`src/rtl/ram16_pkg.sv`:
```
// Shared definitions for the RAM16 frame drain: data width and drain FSM state encoding.
package ram16_pkg;

    localparam int DATA_WIDTH = 16;

    typedef enum logic [1:0] {
        IDLE    = 2'd0,
        ISSUE   = 2'd1,
        CAPTURE = 2'd2,
        PRESENT = 2'd3
    } drain_state_e;

endpackage

```
`src/rtl/ram16_drain_sum.sv`:
```
// Frame checksum accumulator: running 16-bit sum, cleared at frame start.
// Only instantiated when RAM16_DRAIN_CHECKSUM_EN is defined.
module ram16_drain_sum
    import ram16_pkg::*;
(
    input  logic                  clk,
    input  logic                  rst,
    input  logic                  clr_i,
    input  logic                  en_i,
    input  logic [DATA_WIDTH-1:0] data_i,
    output logic [DATA_WIDTH-1:0] sum_o
);

    logic [DATA_WIDTH-1:0] sum_q;
    logic [DATA_WIDTH-1:0] sum_d;

    always_comb begin
        sum_d = sum_q;
        if (clr_i) begin
            sum_d = '0;
        end else if (en_i) begin
            sum_d = sum_q + data_i;
        end
    end

    always_ff @(posedge clk) begin
        if (!rst) begin
            sum_q <= '0;
        end else begin
            sum_q <= sum_d;
        end
    end

    assign sum_o = sum_q;

endmodule

```
`src/rtl/ram16_drain.sv`:
```
// Drains a full RAM16 buffer onto a valid/ready stream, one word per ISSUE/CAPTURE/PRESENT pass.
// Define RAM16_DRAIN_CHECKSUM_EN to append a 16-bit sum word as the last word of each frame.
//
// state   | meaning
// IDLE    | waiting for full_i
// ISSUE   | ram_read_o high for one cycle at the current address
// CAPTURE | RAM data valid, registered into m_data_o
// PRESENT | m_valid_o held until the consumer accepts the word
module ram16_drain
    import ram16_pkg::*;
#(
    parameter int ADDR_WIDTH = 3
) (
    input  logic                  clk,
    input  logic                  rst,
    input  logic                  full_i,
    output logic                  ram_read_o,
    output logic [ADDR_WIDTH-1:0] ram_addr_o,
    input  logic [DATA_WIDTH-1:0] ram_do_i,
    output logic [DATA_WIDTH-1:0] m_data_o,
    output logic                  m_valid_o,
    input  logic                  m_ready_i,
    output logic                  m_last_o,
    output logic                  busy_o,
    output logic                  overrun_o
);

    localparam int DEPTH = 1 << ADDR_WIDTH;
    localparam logic [ADDR_WIDTH-1:0] LAST_ADDR = ADDR_WIDTH'(DEPTH - 1);

    drain_state_e          state_q, state_d;
    logic [ADDR_WIDTH-1:0] cnt_q, cnt_d;
    logic                  read_q, read_d;
    logic [DATA_WIDTH-1:0] data_q, data_d;
    logic                  valid_q, valid_d;
    logic                  last_q, last_d;
    logic                  busy_q, busy_d;
    logic                  ovr_q, ovr_d;
    logic                  hs;

`ifdef RAM16_DRAIN_CHECKSUM_EN
    logic                  csum_q, csum_d;
    logic [DATA_WIDTH-1:0] sum;
    logic                  sum_clr;
    logic                  sum_en;

    assign sum_clr = (state_q == IDLE) && full_i;
    assign sum_en  = (state_q == CAPTURE);

    ram16_drain_sum u_sum (
        .clk    (clk),
        .rst    (rst),
        .clr_i  (sum_clr),
        .en_i   (sum_en),
        .data_i (ram_do_i),
        .sum_o  (sum)
    );
`endif

    assign hs = valid_q && m_ready_i;

    always_comb begin
        state_d = state_q;
        cnt_d   = cnt_q;
        read_d  = 1'b0;
        data_d  = data_q;
        valid_d = valid_q;
        last_d  = last_q;
        busy_d  = busy_q;
        ovr_d   = ovr_q;
`ifdef RAM16_DRAIN_CHECKSUM_EN
        csum_d  = csum_q;
`endif

        case (state_q)
            IDLE: begin
                if (full_i) begin
                    state_d = ISSUE;
                    cnt_d   = '0;
                    read_d  = 1'b1;
                    busy_d  = 1'b1;
                end
            end
            ISSUE: begin
                state_d = CAPTURE;
            end
            CAPTURE: begin
                state_d = PRESENT;
                data_d  = ram_do_i;
                valid_d = 1'b1;
`ifdef RAM16_DRAIN_CHECKSUM_EN
                last_d  = 1'b0;
`else
                last_d  = (cnt_q == LAST_ADDR);
`endif
            end
            PRESENT: begin
                if (hs) begin
                    valid_d = 1'b0;
                    last_d  = 1'b0;
`ifdef RAM16_DRAIN_CHECKSUM_EN
                    if (csum_q) begin
                        state_d = IDLE;
                        busy_d  = 1'b0;
                        csum_d  = 1'b0;
                    end else if (cnt_q == LAST_ADDR) begin
                        // sum already includes the last data word, present it straight away
                        csum_d  = 1'b1;
                        data_d  = sum;
                        valid_d = 1'b1;
                        last_d  = 1'b1;
                    end else begin
                        state_d = ISSUE;
                        cnt_d   = cnt_q + ADDR_WIDTH'(1);
                        read_d  = 1'b1;
                    end
`else
                    if (cnt_q == LAST_ADDR) begin
                        state_d = IDLE;
                        busy_d  = 1'b0;
                    end else begin
                        state_d = ISSUE;
                        cnt_d   = cnt_q + ADDR_WIDTH'(1);
                        read_d  = 1'b1;
                    end
`endif
                end
            end
            default: begin
                state_d = IDLE;
            end
        endcase

        if (full_i && busy_q) begin
            ovr_d = 1'b1;
        end
    end

    always_ff @(posedge clk) begin
        if (!rst) begin
            state_q <= IDLE;
            cnt_q   <= '0;
            read_q  <= 1'b0;
            data_q  <= '0;
            valid_q <= 1'b0;
            last_q  <= 1'b0;
            busy_q  <= 1'b0;
            ovr_q   <= 1'b0;
`ifdef RAM16_DRAIN_CHECKSUM_EN
            csum_q  <= 1'b0;
`endif
        end else begin
            state_q <= state_d;
            cnt_q   <= cnt_d;
            read_q  <= read_d;
            data_q  <= data_d;
            valid_q <= valid_d;
            last_q  <= last_d;
            busy_q  <= busy_d;
            ovr_q   <= ovr_d;
`ifdef RAM16_DRAIN_CHECKSUM_EN
            csum_q  <= csum_d;
`endif
        end
    end

    assign ram_read_o = read_q;
    assign ram_addr_o = cnt_q;
    assign m_data_o   = data_q;
    assign m_valid_o  = valid_q;
    assign m_last_o   = last_q;
    assign busy_o     = busy_q;
    assign overrun_o  = ovr_q;

endmodule

```
`config.mk`:
```
export PLATFORM = ihp-sg13g2
export DESIGN_NAME = ram16_drain
export DESIGN_NICKNAME = d
export VERILOG_FILES = /design/src/rtl/ram16_pkg.sv /design/src/rtl/ram16_drain_sum.sv /design/src/rtl/ram16_drain.sv
export SDC_FILE = /design/constraint.sdc
export NUM_CORES = 1
export LEC_CHECK = 0
export BUFFER_PORTS_ARGS = -buffer_cell sg13g2_buf_2
export CELL_PAD_IN_SITES_DETAIL_PLACEMENT = 1
export CELL_PAD_IN_SITES_GLOBAL_PLACEMENT = 1
export CORE_AREA = 22 22 90 110
export CTS_CLUSTER_SIZE = 6
export DETAILED_ROUTE_END_ITERATION = 10
export DIE_AREA = 0 0 112 132
export GPL_TIMING_DRIVEN = 0
export PLACE_DENSITY = 0.88
export SYNTH_ARGS = -nofsm -noshare
export SYNTH_HDL_FRONTEND = slang
export SYNTH_SLANG_ARGS = --single-unit
```
`constraint.sdc`:
```
create_clock -name clk -period 0.9 [get_ports clk]
set_input_delay 0.27 -clock clk [delete_from_list [all_inputs] [get_ports clk]]
set_output_delay 0.27 -clock clk [all_outputs]
set_load 0.1 [all_outputs]
```
==> reports/qor.txt, run 1 <==
Number of library cell types mapped by synthesis -> 21
Total half-perimeter wirelength after legalization and detailed placement -> 4010 microns
Max Clk Rate -> 1.16 GHz
Post-route non-filler standard cell count -> 211
Vias after detailed routing -> 1,024
Final wirelength -> 5040 microns
Number of CTS-inserted buffers -> 5
Maximum level of the CTS H-tree -> 2
Slew headroom -> 91.5%
Antenna fix cells -> 0
Final Hold Viols -> 0
Uppermost signal routing layer after detailed routing -> Metal4
Placeable core region -> 0.00588 sq mm
First-pass GRT wire length -> 7570 microns
Top delay family on crit path -> simple AND/OR/NAND/NOR gates
Slew of the pin with the lowest slew margin -> 0.214 ns
Skew final -> 0.00417 ns
VDD IR-drop max -> 8.15 mV
Final Slew Violations -> 0
Max-cap check violation count -> 0
Pins over their fanout limit -> 0
Overall power -> 2.58 mW
Largest stage delay on the critical path -> 0.22 ns
Remaining antenna violation count -> 0
Reg clk slew, reported paths -> 0.05 ns
Outcome -> finished, final reports clean
Cell breakdown of the critical path -> and4_1 > buf_8 > nand3_1 > a221oi_1
N_taps -> 0
Buffer cell driving the clock tree root -> sg13g2_buf_4
Count of cells along the worst hold path -> 3
Pre-CTS setup slack -> -0.263 ns
Overall die height -> 132 microns
Avg Inst Size Synth -> 18.2 sq um
Post-Syn Instances -> 122
Maximum number of pins on one net before global-route repair -> 9
Placed instance count -> 195
Data arrival time at the worst-slack endpoint -> 0.92 ns
WHS -> 0.235 ns
Min-Delay Path Class -> primary input to flip-flop
Worst Path Required -> 0.96 ns
Number of violations reported at the end of detailed-routing iteration 0 -> 56
Antenna violations before repair -> 0
Worst-path fanout max -> 6
Total negative setup slack -> 0 ns
Number of input and output port buffers inserted -> 43
Clock insertion delay at the later pin of the skew report -> 0.20 ns
Startpoint Class -> flip-flop
Synthesis-stage register bit count -> 26
Sequential area share after synthesis -> 57.4%
Number of clock sinks -> 26
Dominant cell type by area after synthesis -> sg13g2_dfrbpq_1
Number of top-level pins -> 44
Metal4 routed WL -> 25 microns
Fraction of synthesized cell area taken by the top area cell type -> 57.4%
Width of the die -> 112 microns
Yosys warnings -> 1
Drt via density -> 4.85
Buffers & Inverters on Critical Path -> 1
Tcrit/Tclk final -> 95.9%
Initial cell density of the core -> 37.7%
Net total in the final layout -> 230
Most frequent cells in the layout -> sg13g2_tiehi, sg13g2_buf_4, sg13g2_a21oi_1, sg13g2_dfrbpq_1, sg13g2_buf_2
Critical path's slowest cell -> sg13g2_dfrbpq_2
Routed length on Metal3 -> 1810 microns
Row count -> 23
Power density cells -> 815 mW/mm^2
DRT Metal2 WL -> 3200 microns
Stages on worst setup path -> 4
Netlist area before placement -> 0.00222 sq mm
Global Route Usage Sum -> 4.78%
Share of final-layout standard cells stronger than drive strength 1 -> 34.1%
Cell types occupying the most area after synthesis -> sg13g2_dfrbpq_1, sg13g2_a21oi_1, sg13g2_nand2b_1, sg13g2_nand2_1, sg13g2_nand2_2
CTS tree -> built
WS Path Type -> flip-flop to flip-flop
Signed area change from the synthesized netlist to the final layout -> 42.7%
Hold-fix buffers, CTS -> 0
Static leakage power -> 172 nW
WL/cell -> 23.9 microns
Worst-case reg-to-reg path depth -> 4
Weighted congestion at the end of routability-driven global placement -> 0.504
Floorplan die area -> 0.0148 sq mm
Endpoint type of the worst setup path -> flip-flop
Number of global-route vias before repair -> 1,111
Remaining Overflow, GRT -> 0
Setup Viol. Count Final -> 0
Maximum root-to-sink buffer count -> 2
Final critical-path setup slack -> 0.0366 ns
Number of DRC violations after detailed routing -> 0
Total iterations of the first detailed-routing run -> 4
Shortest period the worst path allows -> 0.863 ns
==> per-layer routing <==
metal	up-vias	global-route usage [%]
Metal1	585	-
Metal4	0	0
Metal2	433	13.9
Metal3	6	6.24
Metal5	-	0
==> synth_stat cells (all sizes together) <==
library cell / number
a22oi: 1
and4: 1
tiehi: 1
dfrbpq: 26
nor2b: 2
nand2: 23
and2: 1
a221oi: 4
inv: 4
nand3: 2
nand2b: 19
nand3b: 1
nor3: 1
a21o: 1
a21oi: 21
and3: 2
o21ai: 3
nor2: 3
buf: 6
==> worst paths after layout <==
kind	from	endpoint	slack (ns)
setup / recovery	state_q[0]	ram_addr_o[2]	0.04
hold reg to reg	overrun_o	overrun_o	0.29
hold / removal	ram_do_i[15]	m_data_o[15]	0.23
setup reg to reg	state_q[0]	ram_addr_o[2]	0.04
==> state kept, by name, indices dropped and copies added (netlist names) <==
name / cells
state_q: 2
overrun_o: 1
ram_read_o: 1
m_valid_o: 1
busy_o: 1
ram_addr_o: 3
m_data_o: 16
m_last_o: 1
==> kinds of logic (layout without fill, tap and decap cells) <==
family          Yosys count  count (layout)  synth area share [%]
flops                    26              26                  57.4
simple gates             55              55                  22.9
compound gates           30              30                  13.5
other cells               1              26                 0.327
buf+inv                  10              74                  5.89
==> report_power, final <==
part / total [mW] / switching, mW / internal (mW)
combinational: 0.439 / 0.285 / 0.154
clock: 0.485 / 0.260 / 0.225
sequential: 1.66 / 0.0235 / 1.63
total: 2.58 / 0.568 / 2.01
==> cell type report <==
| type | instances | area [sq um] |
|---|---|---|
| Timing Repair Buffer | 57 | 684 |
| Sequential cell | 26 | 1280 |
| Buffer | 5 | 85.3 |
| Multi-Input combinational cell | 85 | 811 |
| Clock buffer | 6 | 79.8 |
| Inverter | 4 | 21.8 |
| Tie cell | 26 | 189 |
| Fill cell | 395 | 2720 |
| Clock inverter | 2 | 10.9 |
==> metrics by stage <==
step	utilization [%]	instance area (sq um)
after floorplan	-	2410
after global placement	47.5	2800
after detailed placement	48.2	2830
after CTS	51.6	3040
after global routing	53.8	3170
final	53.8	3170
==> worst register-to-register path, delay by kind of cell (launching register included) <==
kind | cells | stage delay, ns
simple gates | 2 | 0.27
flops | 1 | 0.22
compound gates | 1 | 0.15
buf+inv | 1 | 0.09
==> timing repair <==
| item | CTS | global route |
|---|---|---|
| setup buffers | 5 | 5 |
| resized for setup | 16 | 21 |
| endpoints found under the setup margin | 23 | 33 |
| pin swaps | 0 | 3 |
No activity file was read; power rests on OpenSTA's default activity.
==> run 2, diff against run 1 <==
==> constraint.sdc (replaced) <==
create_clock -name clk -period 1.1 [get_ports clk]
set_input_delay 0.33 -clock clk [delete_from_list [all_inputs] [get_ports clk]]
set_output_delay 0.33 -clock clk [all_outputs]
set_load 0.1 [all_outputs]
==> run 2 against run 1 <==
Net effect:
- global-route usage decreased by 0.12 points
- clock power fell by 19%
- sequential share of layout area grew 2.7 points
- first-iteration DRC count fell by 45%
- flip-flop and latch count stayed put
- largest cell class unchanged
- die area stayed put
- sequential power fell by 19%
- non-clock buffer count fell by 6
- critical path depth is 3 lower
- via count decreased by 0.49%
==> reports/qor.txt, run 2 (synthesis results as in run 1) <==
Pre-CTS setup slack -> -0.0522 ns (was -0.263 ns)
Utilization of the core after routing -> 50.0% (was 53.8%)
Initial cell density of the core -> 37.7% (unchanged)
Unrepaired setup endpoints after global routing -> no
Maximum level of the CTS H-tree -> 2 (unchanged)
Global Route Usage Sum -> 4.66% (was 4.78%)
VDD IR-drop max -> 13.4 mV (was 8.15 mV)
N_taps -> 0 (unchanged)
Total iterations of the first detailed-routing run -> 4 (unchanged)
Total negative setup slack -> 0 ns (unchanged)
Number of flip-flops in the largest register -> 16 (unchanged)
Metal2 Resource Use GR -> 12.9% (was 13.9%)
Startpoint of the worst setup timing path -> ram_addr_o[1] (was state_q[0])
Final critical-path setup slack -> 0.0685 ns (was 0.0366 ns)
Hold Path Origin -> ram_do_i[13] (was ram_do_i[15])
Share of final-layout standard cells stronger than drive strength 1 -> 32.7% (was 34.1%)
WL/cell -> 23.6 microns (was 23.9 microns)
WS Path Type -> flip-flop to output port (was flip-flop to flip-flop)
Buffer cell driving the clock tree root -> sg13g2_buf_4 (unchanged)
Switching power of the nets -> 454 uW (was 568 uW)
Signed area change from the synthesized netlist to the final layout -> 32.7% (was 42.7%)
DRT Metal2 WL -> 2970 microns (was 3200 microns)
Overall die height -> 132 microns (unchanged)
Post-Layout Inst Area -> 0.00294 sq mm (was 0.00317 sq mm)
Floorplan die area -> 0.0148 sq mm (unchanged)
CTS tree -> built (unchanged)
Weighted congestion at the end of routability-driven global placement -> 0.514 (was 0.504)
Final wirelength -> 4840 microns (was 5040 microns)
Number of clock sinks -> 26 (unchanged)
Sw Ratio -> 21.9% (was 22.0%)
Placed Instance Area -> 0.00283 sq mm (about the same)
Relative contribution of combinational cells to total power -> 15.7% (was 17.0%)
Number of input and output port buffers inserted -> 43 (unchanged)
Metal4 routed WL -> 13 microns (was 25 microns)
Endpoint type of the worst setup path -> output port (was flip-flop)
Remaining Overflow, GRT -> 0 (unchanged)
Maximum number of pins on one net before global-route repair -> 9 (unchanged)
Cell-internal power -> 1.62 mW (was 2.01 mW)
Pins over their fanout limit -> 0 (unchanged)
Total half-perimeter wirelength after legalization and detailed placement -> 3890 microns (was 4010 microns)
Net total in the final layout -> 224 (was 230)
Critical path's slowest cell -> sg13g2_dfrbpq_1 (was sg13g2_dfrbpq_2)
Reg clk slew, reported paths -> 0.05 ns (about the same)
Antenna violations before repair -> 0 (unchanged)
Skew final -> 0.00701 ns (was 0.00417 ns)
Row count -> 23 (unchanged)
Placeable core region -> 0.00588 sq mm (unchanged)
Worst Path Required -> 0.77 ns (was 0.96 ns)
Power density cells -> 704 mW/mm^2 (was 815 mW/mm^2)
Startpoint Class -> flip-flop (unchanged)
Antenna fix cells -> 0 (unchanged)
Shortest period the worst path allows -> 1.03 ns
Largest stage delay on the critical path -> 0.25 ns (was 0.22 ns)
Hold-fix buffers, CTS -> 0 (unchanged)
Min-Delay Path Class -> primary input to flip-flop (unchanged)
Final Slew Violations -> 0 (unchanged)
Overall power -> 2.07 mW (was 2.58 mW)
Number of CTS-inserted buffers -> 5 (unchanged)
Drt via density -> 4.97 (was 4.85)
Maximum root-to-sink buffer count -> 2 (unchanged)
Metal3 GRT Util -> 6.58% (was 6.24%)
Number of global-route vias before repair -> 1,088 (was 1,111)
Clock group share of total power -> 18.9% (was 18.8%)
Commonest non-fill, non-tap cell in the layout -> sg13g2_buf_2
First-pass GRT wire length -> 7330 microns (was 7570 microns)
Tcrit/Tclk final -> 93.8%
Launch point of the worst reg-to-reg path -> state_q[1] (was state_q[0])
Slew of the pin with the lowest slew margin -> 0.221 ns (was 0.214 ns)
Number of top-level pins -> 44 (unchanged)
Max Clk Rate -> 0.969 GHz
Number of violations reported at the end of detailed-routing iteration 0 -> 31 (was 56)
Remaining antenna violation count -> 0 (unchanged)
Static leakage power -> 175 nW (was 172 nW)
Slew headroom -> 91.2% (was 91.5%)
Clock insertion delay at the later pin of the skew report -> 0.20 ns (about the same)
Number of DRC violations after detailed routing -> 0 (unchanged)
Routed length on Metal3 -> 1860 microns (was 1810 microns)
Final Hold Viols -> 0 (unchanged)
Width of the die -> 112 microns (unchanged)
Cell breakdown of the critical path -> buf_2 (was and4_1 > buf_8 > nand3_1 > a221oi_1)
Outcome -> finished, final reports clean (unchanged)
Worst-path fanout max -> 7 (was 6)
Top delay family on crit path -> flip-flops (was simple AND/OR/NAND/NOR gates)
Data arrival time at the worst-slack endpoint -> 0.70 ns (was 0.92 ns)
Routing layer with the top usage in global route -> Metal2 (unchanged)
Vias after detailed routing -> 1,019 (was 1,024)
Max-cap check violation count -> 0 (unchanged)
Buffers & Inverters on Critical Path -> 1 (unchanged)
Global-route Metal4 utilization -> 0% (unchanged)
Most frequent cells in the layout -> sg13g2_buf_2, sg13g2_tiehi, sg13g2_dfrbpq_1, sg13g2_a21oi_1, sg13g2_nand2b_1 (was sg13g2_tiehi, sg13g2_buf_4, sg13g2_a21oi_1, sg13g2_dfrbpq_1, sg13g2_buf_2)
Setup Viol. Count Final -> 0 (unchanged)
Sequential fraction of design power -> 65.3% (was 64.2%)
run 2: changes by cell type in the layout (fill, tap and decap cells not counted), sizes merged:
cell | before | now
buf | 68 | 62
run 2: power by group through the flow:
stage | clock network [mW] | logic, mW | registers (mW)
3_5_place_dp | 0 | 0.325 | 1.37
2_1_floorplan | 0 | 0.101 | 1.51
4_1_cts | 0.411 | 0.327 | 1.35
6_report | 0.392 | 0.326 | 1.35
3_3_place_gp | 0 | 0.316 | 1.37
5_1_grt | 0.447 | 0.347 | 1.36
run 2: layer usage:
metal,up-vias,part of all wire (%)
Metal5,-,0
Metal4,0,0.27
Metal2,447,61
Metal1,570,-
Metal3,2,38
run 2: stage by stage:
| step | hold slack, ns | cells |
|---|---|---|
| final | 0.293 | 205 |
| after global placement | 0.279 | 190 |
| after floorplan | 0.330 | 147 |
| after CTS | 0.287 | 204 |
| after detailed placement | 0.282 | 195 |
| after global routing | 0.278 | 205 |
run 2: worst paths after layout:
kind | to | cells after the start | slack [ns]
setup / recovery | ram_addr_o[1] | 1 | 0.07
hold / removal | m_data_o[13] | 3 | 0.29
setup reg to reg | m_data_o[10] | 5 | 0.08
hold reg to reg | overrun_o | 2 | 0.29
run 2: repair_timing:
| item | in CTS | in global routing |
|---|---|---|
| endpoints found under the setup margin | 12 | 15 |
| gates resized for setup | 1 | 3 |
| setup buffers | 1 | 1 |
| endpoints found under the hold margin | 0 | 0 |
run 2: final cells by class:
| class | count | area, sq um |
|---|---|---|
| fill | 429 | 2940 |
| sequential | 26 | 1280 |
| multi-input combinational | 85 | 807 |
| timing repair buffer | 50 | 452 |
| tie | 26 | 189 |
| buffer | 6 | 109 |
| clock buffer | 6 | 79.8 |
| inverter | 4 | 21.8 |
| clock inverter | 2 | 10.9 |
==> run 3, diff against run 2 <==
--- a/config.mk
+++ b/config.mk
@@ -12,7 +12,7 @@
 export CTS_CLUSTER_SIZE = 6
 export DETAILED_ROUTE_END_ITERATION = 10
 export DIE_AREA = 0 0 112 132
-export GPL_TIMING_DRIVEN = 0
+export GPL_TIMING_DRIVEN = 1
 export PLACE_DENSITY = 0.88
 export SYNTH_ARGS = -nofsm -noshare
 export SYNTH_HDL_FRONTEND = slang
==> run 3 against run 2 <==
Net effect:
- combinational power decreased by 2%
- worst hold slack gained 0.00062 ns
- critical path depth did not move
- core utilization decreased by 0.89 points
- power is 0.51% lower
- largest power group unchanged
- final area is 1.8% lower
- sequential power barely moved
- clock power fell by 1%
==> reports/qor.txt, run 3 (synthesis results as in run 1) <==
Count of cells along the worst hold path -> 3 (unchanged)
Max-cap check violation count -> 0 (unchanged)
Endpoint type of the worst setup path -> output port (unchanged)
Number of gates given a new drive strength after cts -> 0 (was 1)
Largest stage delay on the critical path -> 0.25 ns (about the same)
Worst-case reg-to-reg path depth -> 3 (was 5)
Final Slew Violations -> 0 (unchanged)
CTS tree -> built (unchanged)
Power density cells -> 713 mW/mm^2 (was 704 mW/mm^2)
Buffer cell driving the clock tree root -> sg13g2_buf_4 (unchanged)
Total iterations of the first detailed-routing run -> 4 (unchanged)
Antenna fix cells -> 0 (unchanged)
Number of violations reported at the end of detailed-routing iteration 0 -> 44 (was 31)
Post-route non-filler standard cell count -> 201 (was 205)
Overall die height -> 132 microns (unchanged)
Clock insertion delay at the later pin of the skew report -> 0.20 ns (about the same)
Maximum number of pins on one net before global-route repair -> 9 (unchanged)
Number of global-route vias before repair -> 1,072 (was 1,088)
Number of DRC violations after detailed routing -> 0 (unchanged)
Final Hold Viols -> 0 (unchanged)
Worst-path fanout max -> 8 (was 7)
Hold-fix buffers, CTS -> 0 (unchanged)
Placed Instance Area -> 0.00280 sq mm (was 0.00283 sq mm)
Final wirelength -> 4580 microns (was 4840 microns)
Pins over their fanout limit -> 0 (unchanged)
Weighted congestion at the end of routability-driven global placement -> 0.512 (was 0.514)
Antenna violations before repair -> 0 (unchanged)
Placed instance count -> 193 (was 195)
WL/cell -> 22.8 microns (was 23.6 microns)
Row count -> 23 (unchanged)
First-pass GRT wire length -> 7060 microns (was 7330 microns)
Shortest period the worst path allows -> 1.03 ns (about the same)
Unrepaired setup endpoints after global routing -> no (unchanged)
Post-Layout Inst Area -> 0.00289 sq mm (was 0.00294 sq mm)
Signed area change from the synthesized netlist to the final layout -> 30.3% (was 32.7%)
Slew of the pin with the lowest slew margin -> 0.226 ns (was 0.221 ns)
Maximum root-to-sink buffer count -> 2 (unchanged)
Number of setup buffers added after CTS -> 0 (was 1)
Worst Path Required -> 0.77 ns (about the same)
Global Route Usage Sum -> 4.55% (was 4.66%)
Initial cell density of the core -> 37.7% (unchanged)
Net total in the final layout -> 220 (was 224)
Number of flip-flops in the largest register -> 16 (unchanged)
Data arrival time at the worst-slack endpoint -> 0.70 ns (about the same)
Static leakage power -> 180 nW (was 175 nW)
Reg clk slew, reported paths -> 0.05 ns (about the same)
Tcrit/Tclk final -> 93.4% (was 93.8%)
Setup Viol. Count Final -> 0 (unchanged)
Placeable core region -> 0.00588 sq mm (unchanged)
Share of final-layout standard cells stronger than drive strength 1 -> 32.3% (was 32.7%)
VDD IR-drop max -> 6.98 mV (was 13.4 mV)
Slew headroom -> 91.0% (was 91.2%)
Stages on worst setup path -> 1 (unchanged)
Startpoint Class -> flip-flop (unchanged)
Most frequent cells in the layout -> sg13g2_buf_2, sg13g2_tiehi, sg13g2_dfrbpq_1, sg13g2_a21oi_1, sg13g2_nand2b_1 (unchanged)
Remaining antenna violation count -> 0 (unchanged)
Buffers & Inverters on Critical Path -> 1 (unchanged)
Number of input and output port buffers inserted -> 43 (unchanged)
Number of top-level pins -> 44 (unchanged)
Width of the die -> 112 microns (unchanged)
Drt via density -> 5.01 (was 4.97)
Vias after detailed routing -> 1,007 (was 1,019)
Maximum level of the CTS H-tree -> 2 (unchanged)
Min-Delay Path Class -> primary input to flip-flop (unchanged)
Total negative setup slack -> 0 ns (unchanged)
Total half-perimeter wirelength after legalization and detailed placement -> 3720 microns (was 3890 microns)
Top delay family on crit path -> flip-flops (unchanged)
WS Path Type -> flip-flop to output port (unchanged)
Number of clock sinks -> 26 (unchanged)
Critical path's slowest cell -> sg13g2_dfrbpq_1 (unchanged)
Number of CTS-inserted buffers -> 5 (unchanged)
Max Clk Rate -> 0.973 GHz (was 0.969 GHz)
Outcome -> finished, final reports clean (unchanged)
Cell breakdown of the critical path -> buf_2 (unchanged)
Remaining Overflow, GRT -> 0 (unchanged)
Commonest non-fill, non-tap cell in the layout -> sg13g2_buf_2 (unchanged)
Skew final -> 0.00498 ns (was 0.00701 ns)
N_taps -> 0 (unchanged)
Floorplan die area -> 0.0148 sq mm (unchanged)
## run 3: layout make-up
| cell class | instances | area (sq um) |
|---|---|---|
| Multi-Input combinational cell | 85 | 807 |
| Inverter | 4 | 21.8 |
| Clock buffer | 6 | 79.8 |
| Tie cell | 26 | 189 |
| Timing Repair Buffer | 52 | 508 |
| Sequential cell | 26 | 1280 |
| Clock inverter | 2 | 10.9 |
| Fill cell | 425 | 2990 |
## run 3: power by group
| part | internal [mW] | switching [mW] |
|---|---|---|
| Clock | 0.184 | 0.203 |
| Combinational | 0.0980 | 0.223 |
| Sequential | 1.33 | 0.0198 |
## run 3: per-stage QoR
stage,utilization (%),total power [mW],worst slack (ns),hold WS [ns]
floorplan,-,1.61,0.0146,0.330
global placement,47.6,1.69,0.0952,0.291
detailed placement,47.6,1.70,0.0419,0.294
CTS,49.2,2.08,0.0551,0.285
global route,49.2,2.14,0.00826,0.278
finish,49.2,2.06,0.0725,0.294
## run 3: path summary, 6_finish.rpt
kind              slack [ns]           from            end
setup / recovery        0.07  ram_addr_o[0]  ram_addr_o[0]
hold / removal          0.29    ram_do_i[8]    m_data_o[8]
setup reg to reg        0.11     state_q[0]  ram_addr_o[2]
hold reg to reg         0.30      overrun_o      overrun_o
## run 3: routing by layer
metal	track usage [%]	wire length, microns
Metal5	0	0
Metal2	12.6	2810
Metal4	0	26
Metal3	6.41	1740
